==> src/rtl/cube_shift_pkg.sv <==
// Shared types and sizing helpers for the LED-cube 74HC595 frame shifter.
package cube_shift_pkg;

    typedef enum logic [1:0] {
        ST_IDLE,
        ST_SHIFT,
        ST_LATCH,
        ST_DWELL
    } shift_state_t;

    localparam int unsigned DEF_CTRL_BITS   = 56;
    localparam int unsigned DEF_COLOR_BITS  = 8;
    localparam int unsigned DEF_HALF_PERIOD = 4;
    localparam int unsigned DEF_DWELL       = 1000;
    localparam int unsigned DEF_CNT_WIDTH   = 16;

    function automatic int unsigned slot_len(input int unsigned half_period);
        return 2 * half_period;
    endfunction

    // Colour chains are right-aligned against the control chain.
    function automatic int unsigned color_start(input int unsigned ctrl_bits,
                                                input int unsigned color_bits);
        return ctrl_bits - color_bits;
    endfunction

endpackage

==> src/rtl/cube_frame_shifter_shift_lane.sv <==
// Parallel-load, MSB-first shift register feeding one 74HC595 serial input.
module shift_lane #(
    parameter int unsigned WIDTH = 8
) (
    input  logic             i_clk,
    input  logic             i_rst_n,
    input  logic             i_load,
    input  logic             i_shift,
    input  logic [WIDTH-1:0] i_data,
    output logic             o_msb
);

    logic [WIDTH-1:0] r_sr;

    always_ff @(posedge i_clk or negedge i_rst_n) begin
        if (!i_rst_n) begin
            r_sr <= '0;
        end else if (i_load) begin
            r_sr <= i_data;
        end else if (i_shift) begin
            r_sr <= r_sr << 1;
        end
    end

    assign o_msb = r_sr[WIDTH-1];

endmodule

==> src/rtl/cube_frame_shifter.sv <==
// Serialises one plane frame onto the control and RGB '595 chains, latches it, then dwells.
// Optional active-low output enable OE_ is built when CUBE_SHIFTER_OE_EN is defined.
module cube_frame_shifter
    import cube_shift_pkg::*;
#(
    parameter int unsigned CTRL_BITS   = DEF_CTRL_BITS,
    parameter int unsigned COLOR_BITS  = DEF_COLOR_BITS,
    parameter int unsigned HALF_PERIOD = DEF_HALF_PERIOD,
    parameter int unsigned DWELL       = DEF_DWELL,
    parameter int unsigned CNT_WIDTH   = DEF_CNT_WIDTH
) (
    input  logic                  master_clk,
    input  logic                  reset_,
    input  logic                  frame_valid,
    output logic                  frame_ready,
    input  logic [CTRL_BITS-1:0]  ctrl_data,
    input  logic [COLOR_BITS-1:0] red_data,
    input  logic [COLOR_BITS-1:0] green_data,
    input  logic [COLOR_BITS-1:0] blue_data,
    output logic                  Control_DS,
    output logic                  Control_SHCP,
    output logic                  RED_DS,
    output logic                  GREEN_DS,
    output logic                  BLUE_DS,
    output logic                  Color_SHCP,
    output logic                  STCP,
    output logic                  MR_,
    output logic                  busy,
    output logic                  frame_done
`ifdef CUBE_SHIFTER_OE_EN
    ,
    output logic                  OE_
`endif
);

    localparam int unsigned SLOT_LEN  = slot_len(HALF_PERIOD);
    localparam int unsigned COL_START = color_start(CTRL_BITS, COLOR_BITS);

    localparam logic [CNT_WIDTH-1:0] L_PH_LAST    = CNT_WIDTH'(SLOT_LEN - 1);
    localparam logic [CNT_WIDTH-1:0] L_PH_RISE    = CNT_WIDTH'(HALF_PERIOD - 1);
    localparam logic [CNT_WIDTH-1:0] L_SLOT_LAST  = CNT_WIDTH'(CTRL_BITS - 1);
    localparam logic [CNT_WIDTH-1:0] L_COL_START  = CNT_WIDTH'(COL_START);
    localparam logic [CNT_WIDTH-1:0] L_LATCH_LAST = CNT_WIDTH'(HALF_PERIOD - 1);
    localparam logic [CNT_WIDTH-1:0] L_DWELL_LAST = CNT_WIDTH'((DWELL == 0) ? 0 : DWELL - 1);

    shift_state_t         r_state;
    logic [CNT_WIDTH-1:0] r_slot;
    logic [CNT_WIDTH-1:0] r_phase;
    logic [CNT_WIDTH-1:0] r_cnt;
    logic                 r_ctrl_shcp;
    logic                 r_col_shcp;
    logic                 r_col_en;
    logic                 r_stcp;
    logic                 r_mr;
    logic                 r_ready;
    logic                 r_busy;
    logic                 r_done;

    logic                 w_accept;
    logic                 w_slot_end;
    logic                 w_shift_ctrl;
    logic                 w_shift_col;
    logic [CNT_WIDTH-1:0] w_slot_nxt;
    logic                 w_ctrl_msb;
    logic                 w_red_msb;
    logic                 w_green_msb;
    logic                 w_blue_msb;

    assign w_accept     = (r_state == ST_IDLE) && r_ready && frame_valid;
    assign w_slot_end   = (r_state == ST_SHIFT) && (r_phase == L_PH_LAST);
    // The final slot never shifts so DS stays put through LATCH.
    assign w_shift_ctrl = w_slot_end && (r_slot != L_SLOT_LAST);
    assign w_shift_col  = w_shift_ctrl && r_col_en;
    assign w_slot_nxt   = r_slot + CNT_WIDTH'(1);

    shift_lane #(.WIDTH(CTRL_BITS)) u_ctrl_lane (
        .i_clk   (master_clk),
        .i_rst_n (reset_),
        .i_load  (w_accept),
        .i_shift (w_shift_ctrl),
        .i_data  (ctrl_data),
        .o_msb   (w_ctrl_msb)
    );

    shift_lane #(.WIDTH(COLOR_BITS)) u_red_lane (
        .i_clk   (master_clk),
        .i_rst_n (reset_),
        .i_load  (w_accept),
        .i_shift (w_shift_col),
        .i_data  (red_data),
        .o_msb   (w_red_msb)
    );

    shift_lane #(.WIDTH(COLOR_BITS)) u_green_lane (
        .i_clk   (master_clk),
        .i_rst_n (reset_),
        .i_load  (w_accept),
        .i_shift (w_shift_col),
        .i_data  (green_data),
        .o_msb   (w_green_msb)
    );

    shift_lane #(.WIDTH(COLOR_BITS)) u_blue_lane (
        .i_clk   (master_clk),
        .i_rst_n (reset_),
        .i_load  (w_accept),
        .i_shift (w_shift_col),
        .i_data  (blue_data),
        .o_msb   (w_blue_msb)
    );

    always_ff @(posedge master_clk or negedge reset_) begin
        if (!reset_) begin
            r_state     <= ST_IDLE;
            r_slot      <= '0;
            r_phase     <= '0;
            r_cnt       <= '0;
            r_ctrl_shcp <= 1'b0;
            r_col_shcp  <= 1'b0;
            r_col_en    <= 1'b0;
            r_stcp      <= 1'b0;
            r_mr        <= 1'b0;
            r_ready     <= 1'b0;
            r_busy      <= 1'b0;
            r_done      <= 1'b0;
        end else begin
            r_mr   <= 1'b1;
            r_done <= 1'b0;
            case (r_state)
                ST_IDLE: begin
                    if (w_accept) begin
                        r_state     <= ST_SHIFT;
                        r_slot      <= '0;
                        r_phase     <= '0;
                        r_ctrl_shcp <= 1'b0;
                        r_col_shcp  <= 1'b0;
                        r_col_en    <= (COL_START == 0);
                        r_ready     <= 1'b0;
                        r_busy      <= 1'b1;
                    end else begin
                        r_ready <= r_mr;
                    end
                end
                ST_SHIFT: begin
                    if (r_phase == L_PH_LAST) begin
                        r_phase     <= '0;
                        r_ctrl_shcp <= 1'b0;
                        r_col_shcp  <= 1'b0;
                        if (r_slot == L_SLOT_LAST) begin
                            r_state <= ST_LATCH;
                            r_cnt   <= '0;
                            r_stcp  <= 1'b1;
                        end else begin
                            r_slot <= w_slot_nxt;
                            if (w_slot_nxt == L_COL_START) begin
                                r_col_en <= 1'b1;
                            end
                        end
                    end else begin
                        r_phase <= r_phase + CNT_WIDTH'(1);
                        if (r_phase == L_PH_RISE) begin
                            r_ctrl_shcp <= 1'b1;
                            r_col_shcp  <= r_col_en;
                        end
                    end
                end
                ST_LATCH: begin
                    if (r_cnt == L_LATCH_LAST) begin
                        r_stcp <= 1'b0;
                        r_cnt  <= '0;
                        if (DWELL == 0) begin
                            r_state <= ST_IDLE;
                            r_busy  <= 1'b0;
                            r_done  <= 1'b1;
                            r_ready <= 1'b1;
                        end else begin
                            r_state <= ST_DWELL;
                        end
                    end else begin
                        r_cnt <= r_cnt + CNT_WIDTH'(1);
                    end
                end
                ST_DWELL: begin
                    if (r_cnt == L_DWELL_LAST) begin
                        r_state <= ST_IDLE;
                        r_busy  <= 1'b0;
                        r_done  <= 1'b1;
                        r_ready <= 1'b1;
                    end else begin
                        r_cnt <= r_cnt + CNT_WIDTH'(1);
                    end
                end
                default: r_state <= ST_IDLE;
            endcase
        end
    end

`ifdef CUBE_SHIFTER_OE_EN
    logic r_oe;

    // Blank the LEDs while the chains are shifting and latching.
    always_ff @(posedge master_clk or negedge reset_) begin
        if (!reset_) begin
            r_oe <= 1'b1;
        end else if (r_state == ST_IDLE) begin
            r_oe <= w_accept;
        end else if ((r_state == ST_LATCH) && (r_cnt == L_LATCH_LAST)) begin
            r_oe <= 1'b0;
        end
    end

    assign OE_ = r_oe;
`endif

    assign Control_DS   = w_ctrl_msb;
    assign Control_SHCP = r_ctrl_shcp;
    assign RED_DS       = r_col_en & w_red_msb;
    assign GREEN_DS     = r_col_en & w_green_msb;
    assign BLUE_DS      = r_col_en & w_blue_msb;
    assign Color_SHCP   = r_col_shcp;
    assign STCP         = r_stcp;
    assign MR_          = r_mr;
    assign frame_ready  = r_ready;
    assign busy         = r_busy;
    assign frame_done   = r_done;

endmodule

==> config.mk <==
export PLATFORM = asap7
export DESIGN_NAME = cube_frame_shifter
export DESIGN_NICKNAME = d
export VERILOG_FILES = /design/src/rtl/cube_shift_pkg.sv /design/src/rtl/cube_frame_shifter_shift_lane.sv /design/src/rtl/cube_frame_shifter.sv
export SDC_FILE = /design/constraint.sdc
export NUM_CORES = 1
export LEC_CHECK = 0
export BUFFER_PORTS_ARGS = -buffer_cell BUFx2_ASAP7_75t_R
export CAP_MARGIN = 20
export CORE_ASPECT_RATIO = 0.5
export CORE_UTILIZATION = 59
export CORNER = BC
export CTS_CLUSTER_DIAMETER = 25
export DETAILED_ROUTE_END_ITERATION = 12
export PLACE_DENSITY_LB_ADDON = 0.12
export SYNTH_ARGS = -nofsm -noshare
export SYNTH_HDL_FRONTEND = slang
export SYNTH_SLANG_ARGS = --single-unit
==> constraint.sdc <==
# times in ps, capacitances in fF
create_clock -name master_clk -period 430 [get_ports master_clk]
set_input_delay 43 -clock master_clk [delete_from_list [all_inputs] [get_ports master_clk]]
set_output_delay 43 -clock master_clk [all_outputs]
set_load 2 [all_outputs]
==> results of run 1 <==
## layout by cell type (no fill, tap or decap), drive strengths merged
cell type,instances
AND5,7
NOR3,2
XNOR2,6
TIEHI,139
NAND2,97
DFFASRHQN,138
AOI211,1
OA211,42
AND2,12
AO21,90
CKINVDC,1
NAND3,1
INV,101
AND3,20
AO32,19
OA21,62
NOR2,15
AOI21,4
OR2,20
BUF,167
AO22,1
AND4,19
OR3,33
XOR2,3
OR5,10
OAI22,1
OR4,8
OA22,1
AO211,1
OAI21,35
## cells by family after synthesis
family | share of synthesized area, %
AO/OA/AOI/OAI | 24.0
XOR/XNOR | 1.28
buffers and inverters | 8.19
flip-flops | 46.4
other | 0.0388
AND/OR/NAND/NOR | 20.0
## layer usage
| layer | up-vias | global-route usage [%] | share of wire [%] |
|---|---|---|---|
| M1 | 3109 | - | - |
| M2 | 4640 | 27.2 | 38 |
| M3 | 598 | 20.3 | 46 |
| M4 | 98 | 2.87 | 11 |
| M5 | 0 | 3.37 | 4.0 |
| M6 | 0 | 0 | 0 |
| M7 | - | 0 | 0 |
## cell type report
type                    instances  share of cell area, %
flip-flops and latches        138                   39.6
tie cells                     139                   4.61
inverters                      91                   3.07
repair buffers                146                   8.38
well taps                      70                   1.55
multi-input cells             510                   38.7
clock buffers                  21                   3.09
clock inverters                11                  0.917
## state kept, by name, summed over array words and instances, names as in the netlist, 2 cells and up
| signal | cells |
|---|---|
| r_phase | 16 |
| r_cnt | 16 |
| u_ctrl_lane.r_sr | 56 |
| u_red_lane.r_sr | 8 |
| r_state | 2 |
| u_green_lane.r_sr | 8 |
| r_slot | 16 |
| u_blue_lane.r_sr | 8 |
## worst max path at each step
| stage | end | from | cells after the start | slack [ps] |
|---|---|---|---|---|
| final | r_col_en | r_state[1] | 7 | 80 |
| after global routing | r_col_en | r_state[1] | 7 | 73 |
| after CTS | r_col_en | r_state[1] | 7 | 98 |
| after detailed placement | r_col_en | r_state[1] | 7 | 102 |
| after global placement | r_col_en | r_state[1] | 7 | 106 |
| after floorplan | r_cnt[4] | r_phase[6] | 8 | 195 |
## worst min-delay path: cells and delay by family
kind	cells	cell delay, ps
buffers and inverters	2	22
AO/OA/AOI/OAI	1	16
## power by group through the flow
| stage | combinational (mW) | clock [mW] | sequential [mW] |
|---|---|---|---|
| after floorplan | 0.924 | 0 | 0.788 |
| after global placement | 0.949 | 0 | 0.822 |
| after detailed placement | 0.963 | 0 | 0.822 |
| after CTS | 0.976 | 0.498 | 0.815 |
| after global routing | 1.02 | 0.514 | 0.825 |
| final | 0.981 | 0.495 | 0.815 |
## timing repair
item                      in CTS  in global routing
setup buffers                  0                  0
hold buffers                  45                  0
gates resized for setup        0                  0
hold endpoints to repair      62                  0
## per-stage QoR
step	power, mW	std cells
2_1_floorplan	1.71	935
3_3_place_gp	1.77	1048
3_5_place_dp	1.79	1049
4_1_cts	2.29	1126
5_1_grt	2.36	1126
6_report	2.29	1126
==> results.sh, run 1 <==
export IMPL_cts_buffers=17
export IMPL_relSlewSlack_pct=49.5
export IMPL_status="complete, no violations"
export IMPL_ios=94
export IMPL_rrSetupSlack_ps=80
export IMPL_clock_latency_ps=63
export IMPL_h_tree_depth=4
export IMPL_switchingPower_mw=0.828
export IMPL_fin_crit_ps=350
export IMPL_synth_common_cells="DFFASRHQNx1 (138), NAND2x1 (97), INVx1 (89), AO21x1 (64), OA21x2 (62)"
export IMPL_viasPerCell=7.50
export IMPL_die_h_um=11.8
export IMPL_grt_use_total_pct=10.9
export IMPL_synthCells=797
export IMPL_p_seq_share_pct=35.6
export IMPL_clock_fmax_ghz=2.85
export IMPL_wl_m4_um=255
export IMPL_start_util_pct=61.2
export IMPL_clkPwrFrac_pct=21.6
export IMPL_ys_flop_type="DFFASRHQNx1"
export IMPL_grt_pass1_wl_um=3610
export IMPL_ff_latch_area_sq_um=52.3
export IMPL_synth_warning_count=1
export IMPL_ir_drop_uv=6740
export IMPL_drt_iter0_drc=227
export IMPL_reg2reg_from="r_state[1]"
export IMPL_hold_depth=3
export IMPL_finalHoldWorstSlack_ps=5.45
export IMPL_cts_tree="built"
export IMPL_timing_final_crit_share_pct=81.5
export IMPL_yosys_area_top_type="DFFASRHQNx1"
export IMPL_path_class="register to register"
export IMPL_comb_power_share_pct=42.8
export IMPL_setup_viol=0
export IMPL_clk_root_buffer_cell="BUFx4"
export IMPL_firstDrtPassIters=4
export IMPL_whs_endpoint="u_ctrl_lane.r_sr[30]"
export IMPL_fp_dieArea_sq_um=254
export IMPL_wl_m2_um=855
export IMPL_syn_area_sq_um=113
export IMPL_slew_viol_final=0
export IMPL_cts_sinks=138
export IMPL_grt_max_degree=58
export IMPL_rsz0062_at_grt="false"
export IMPL_skew_ps=4.85
export IMPL_setup_ws_ps=79.7
export IMPL_num_antenna_cells=0
export IMPL_p_int_mw=1.46
export IMPL_cp_end_kind="register"
export IMPL_final_area_sq_um=132
export IMPL_rr_endpoint="r_col_en"
export IMPL_tns_ps=0
export IMPL_finish_utilization_pct=71.6
export IMPL_power_per_cell_area_mw_per_mm2=17400
export IMPL_numPortBuffers=93
export IMPL_multiInputGateArea_sq_um=51.1
export IMPL_drc_errors=0
export IMPL_placed_area_sq_um=123
export IMPL_critPathMaxStageDelay_ps=77
export IMPL_cts_buffer_depth=2
export IMPL_crit_path_cell_trace="INVx1 > OR3x1 > AO211x2 > BUFx3 > NAND2x1 > AND5x1 > AO22x2"
export IMPL_grt_ovfl_total=0
export IMPL_drtAntennaViolNets=0
export IMPL_cp_data_arrival_time_ps=397
export IMPL_p_leak_nw=64.9
export IMPL_cpMaxStageDelayCell="DFFASRHQNx1"
export IMPL_area_growth_pct=17.1
export IMPL_grt_pass1_vias=7602
export IMPL_critPathTopFamily="simple AND/OR/NAND/NOR gates"
export IMPL_dp_hpwl_um=1480
export IMPL_wl_m3_um=1030
export IMPL_hold_start="ctrl_data[30]"
export IMPL_wire_per_inst_um=1.98
export IMPL_start_kind="register"
export IMPL_nNetsFinal=1126
export IMPL_final_hold_viol_count=0
export IMPL_wirelength_um=2230
export IMPL_vias=8445
export IMPL_ys_seq_area_share_pct=46.4
export IMPL_r2r_cells=7
export IMPL_synth_area_top_cells="DFFASRHQNx1 (46%), NAND2x1 (7.5%), OA21x2 (5.6%), AO21x1 (5.0%), OA211x2 (4.3%)"
export IMPL_avgSynthCellArea_sq_um=0.141
export IMPL_rows=35
export IMPL_synthMostInstantiatedCell="DFFASRHQNx1"
export IMPL_dp_slack_ps=102
export IMPL_clk_pin_slew_ps=14
export IMPL_yosys_register_bits=138
export IMPL_p_sw_share_pct=36.1
export IMPL_core_sq_um=184
export IMPL_synth_cell_types=38
export IMPL_cap_violations=0
export IMPL_nFillCells=946
export IMPL_worst_path_buf_inv=2
export IMPL_fp_dieW_um=21.5
export IMPL_async_reset_ff_share_pct=100
export IMPL_worstPathRequired_ps=476
export IMPL_worstPathMaxFanout=37
export IMPL_yosysTopAreaCellShare_pct=46.4
export IMPL_hp_class="primary input to register"
export IMPL_routabilityCongestion=0.603
export IMPL_drive_gt1_share_pct=33.9
export IMPL_worst_slew_pin_slew_ps=162
Note: power is estimated with default switching activity, not from simulation.
==> run 2: changes to the inputs <==
- CORE_UTILIZATION: 59 -> 54
- clock period: 430 -> 305 ps (I/O delays scaled with it)
==> run 2 against run 1 <==
  * The flow now finishes with violations (hold timing)
  * Count of clock-buffer cells in the layout rose by 9
  * Combinational power up 46%
  * Maximum frequency rose by 27%
  * Die area is 8.0% higher
  * Critical path depth unchanged
  * Worst setup slack worse by 51 ps
  * First-iteration DRC count is 26% higher
  * Utilization shrank 3.6 points
  * Non-clock buffer count grew 88
  * Cell area is 4.9% higher
  * Clock skew down 0.81 ps
  * Critical endpoint is now u_ctrl_lane.r_sr[14]
==> results.sh, run 2 (same netlist as run 1, synthesis figures left out) <==
export IMPL_cp_end_kind="register"
export IMPL_ir_drop_uv=8920
export IMPL_cts_buffer_depth=2
export IMPL_nNetsFinal=1214
export IMPL_die_h_um=12.2
export IMPL_ios=94
export IMPL_drt_iter0_drc=287
export IMPL_placed_area_sq_um=124
export IMPL_drive_gt1_share_pct=38.9
export IMPL_regMostFlops="u_ctrl_lane.r_sr"
export IMPL_final_cell_mix="BUFx2 (223), TIEHIx1 (139), DFFASRHQNx1 (138)"
export IMPL_vias=8648
export IMPL_clock_fmax_ghz=3.61
export IMPL_wire_per_inst_um=1.88
export IMPL_p_sw_share_pct=34.4
export IMPL_cts_buffers=17
export IMPL_h_tree_depth=4
export IMPL_cpMaxStageDelayCell="DFFASRHQNx1"
export IMPL_nFillCells=1097
export IMPL_skew_ps=4.04
export IMPL_clk_pin_slew_ps=12
export IMPL_clkPwrFrac_pct=21.5
export IMPL_finalHoldWorstSlack_ps=-1.74
export IMPL_largest_reg_flops=56
export IMPL_fin_cells=1216
export IMPL_timing_final_crit_share_pct=90.7
export IMPL_start_kind="register"
export IMPL_grt_use_total_pct=10.6
export IMPL_worstPathMaxFanout=48
export IMPL_cts_setup_buffers=0
export IMPL_comb_power_share_pct=43.5
export IMPL_relSlewSlack_pct=30.8
export IMPL_rows=37
export IMPL_violations="hold timing"
export IMPL_worstPathRequired_ps=352
export IMPL_final_common_cell="BUFx2"
export IMPL_cts_repair_resized=0
export IMPL_switchingPower_mw=1.13
export IMPL_ff_latch_area_sq_um=52.3
export IMPL_start_util_pct=55.4
export IMPL_crit_path_cell_trace="AND4x1 > AND5x1 > AO21x2 > OR2x2 > BUFx6f > OA211x2 > AO21x2"
export IMPL_clk_root_buffer_cell="BUFx4"
export IMPL_firstDrtPassIters=4
export IMPL_cts_tree="built"
export IMPL_grt_max_degree=69
export IMPL_cts_sinks=138
export IMPL_status="finished with violations"
export IMPL_drc_errors=0
export IMPL_power_per_cell_area_mw_per_mm2=23700
export IMPL_numPortBuffers=93
export IMPL_p_int_mw=2.15
export IMPL_final_area_sq_um=138
export IMPL_wirelength_um=2290
export IMPL_cap_violations=0
export IMPL_grt_ovfl_total=0
export IMPL_area_growth_pct=22.9
export IMPL_slew_viol_final=0
export IMPL_grt_pass1_wl_um=3800
export IMPL_finish_utilization_pct=68.1
export IMPL_routabilityCongestion=0.591
export IMPL_p_leak_nw=69.7
export IMPL_critPathMaxStageDelay_ps=63
export IMPL_tns_ps=0
export IMPL_multiInputGateArea_sq_um=51.1
export IMPL_p_seq_share_pct=34.9
export IMPL_worst_slew_pin_slew_ps=221
export IMPL_critPathMostFrequentCell="AO21x2"
export IMPL_grt_pass1_vias=8124
export IMPL_fp_dieArea_sq_um=274
export IMPL_fin_crit_ps=277
export IMPL_viasPerCell=7.11
export IMPL_drtAntennaViolNets=0
export IMPL_path_class="register to register"
export IMPL_dp_hpwl_um=1520
export IMPL_cp_data_arrival_time_ps=323
export IMPL_num_antenna_cells=0
export IMPL_core_sq_um=203
export IMPL_hp_class="primary input to asynchronous set/reset pin"
export IMPL_rsz0062_at_grt="false"
export IMPL_placedCellCount=1061
export IMPL_final_hold_viol_count=3
export IMPL_setup_viol=0
export IMPL_fp_dieW_um=22.4
export IMPL_clock_latency_ps=63
[run 2: cell count changes in the layout (fill, tap and decap cells not counted), sizes merged]
cell,before,now
BUF,167,264
INV,101,91
CKINVDC,1,0
[run 2: path summary, 6_finish.rpt]
check | to | startpoint | cells after the start | slack, ps
hold / removal | u_ctrl_lane.r_sr[41] | reset_ | 2 | -2
min in group master_clk | u_ctrl_lane.r_sr[40] | ctrl_data[40] | 4 | 5
max in group asynchronous | u_ctrl_lane.r_sr[34] | reset_ | 3 | 236
setup reg to reg | u_ctrl_lane.r_sr[14] | r_slot[13] | 7 | 28
hold reg to reg | STCP | STCP | 1 | 40
setup / recovery | u_ctrl_lane.r_sr[14] | r_slot[13] | 7 | 28
[run 2: power groups by stage]
stage / Clock, mW / Sequential [mW] / Combinational [mW]
after floorplan: 0 / 1.11 / 1.30
after global placement: 0 / 1.15 / 1.36
after detailed placement: 0 / 1.15 / 1.38
after CTS: 0.715 / 1.14 / 1.42
after global routing: 0.741 / 1.16 / 1.49
final: 0.706 / 1.14 / 1.43
[run 2: critical path, delay by kind of cell, from the launching register on]
family	cells	cell delay (ps)
buffers and inverters	1	21
flip-flops	1	63
AND/OR/NAND/NOR	3	80
AO/OA/AOI/OAI	3	71
[run 2: through the flow]
stage | hold WS [ps] | power (mW) | worst slack, ps
floorplan | 13.6 | 2.41 | 70.5
global placement | 38.3 | 2.51 | 43.3
detailed placement | 39.3 | 2.53 | 38.9
CTS | 2.22 | 3.28 | 34.8
global route | 0.736 | 3.39 | 25.9
finish | -1.74 | 3.28 | 28.4
[run 2: repair_timing]
item | CTS | global route
hold endpoints to repair | 134 | 0
setup endpoints to repair | 0 | 0
hold buffers | 125 | 0
[run 2: area by class of cell]
type | count | area share, %
inverters | 91 | 2.93
repair buffers | 234 | 12.7
tie cells | 139 | 4.39
multi-input cells | 510 | 36.9
clock buffers | 30 | 3.72
flip-flops and latches | 138 | 37.8
well taps | 74 | 1.56
[run 2: routing by layer]
layer	global-route usage, %	wire length [um]	vias up
M7	0	0	-
M6	0	0	0
M5	3.22	82	0
M4	3.33	236	87
M3	19.7	1070	528
M2	26.0	906	4750
M1	-	-	3283
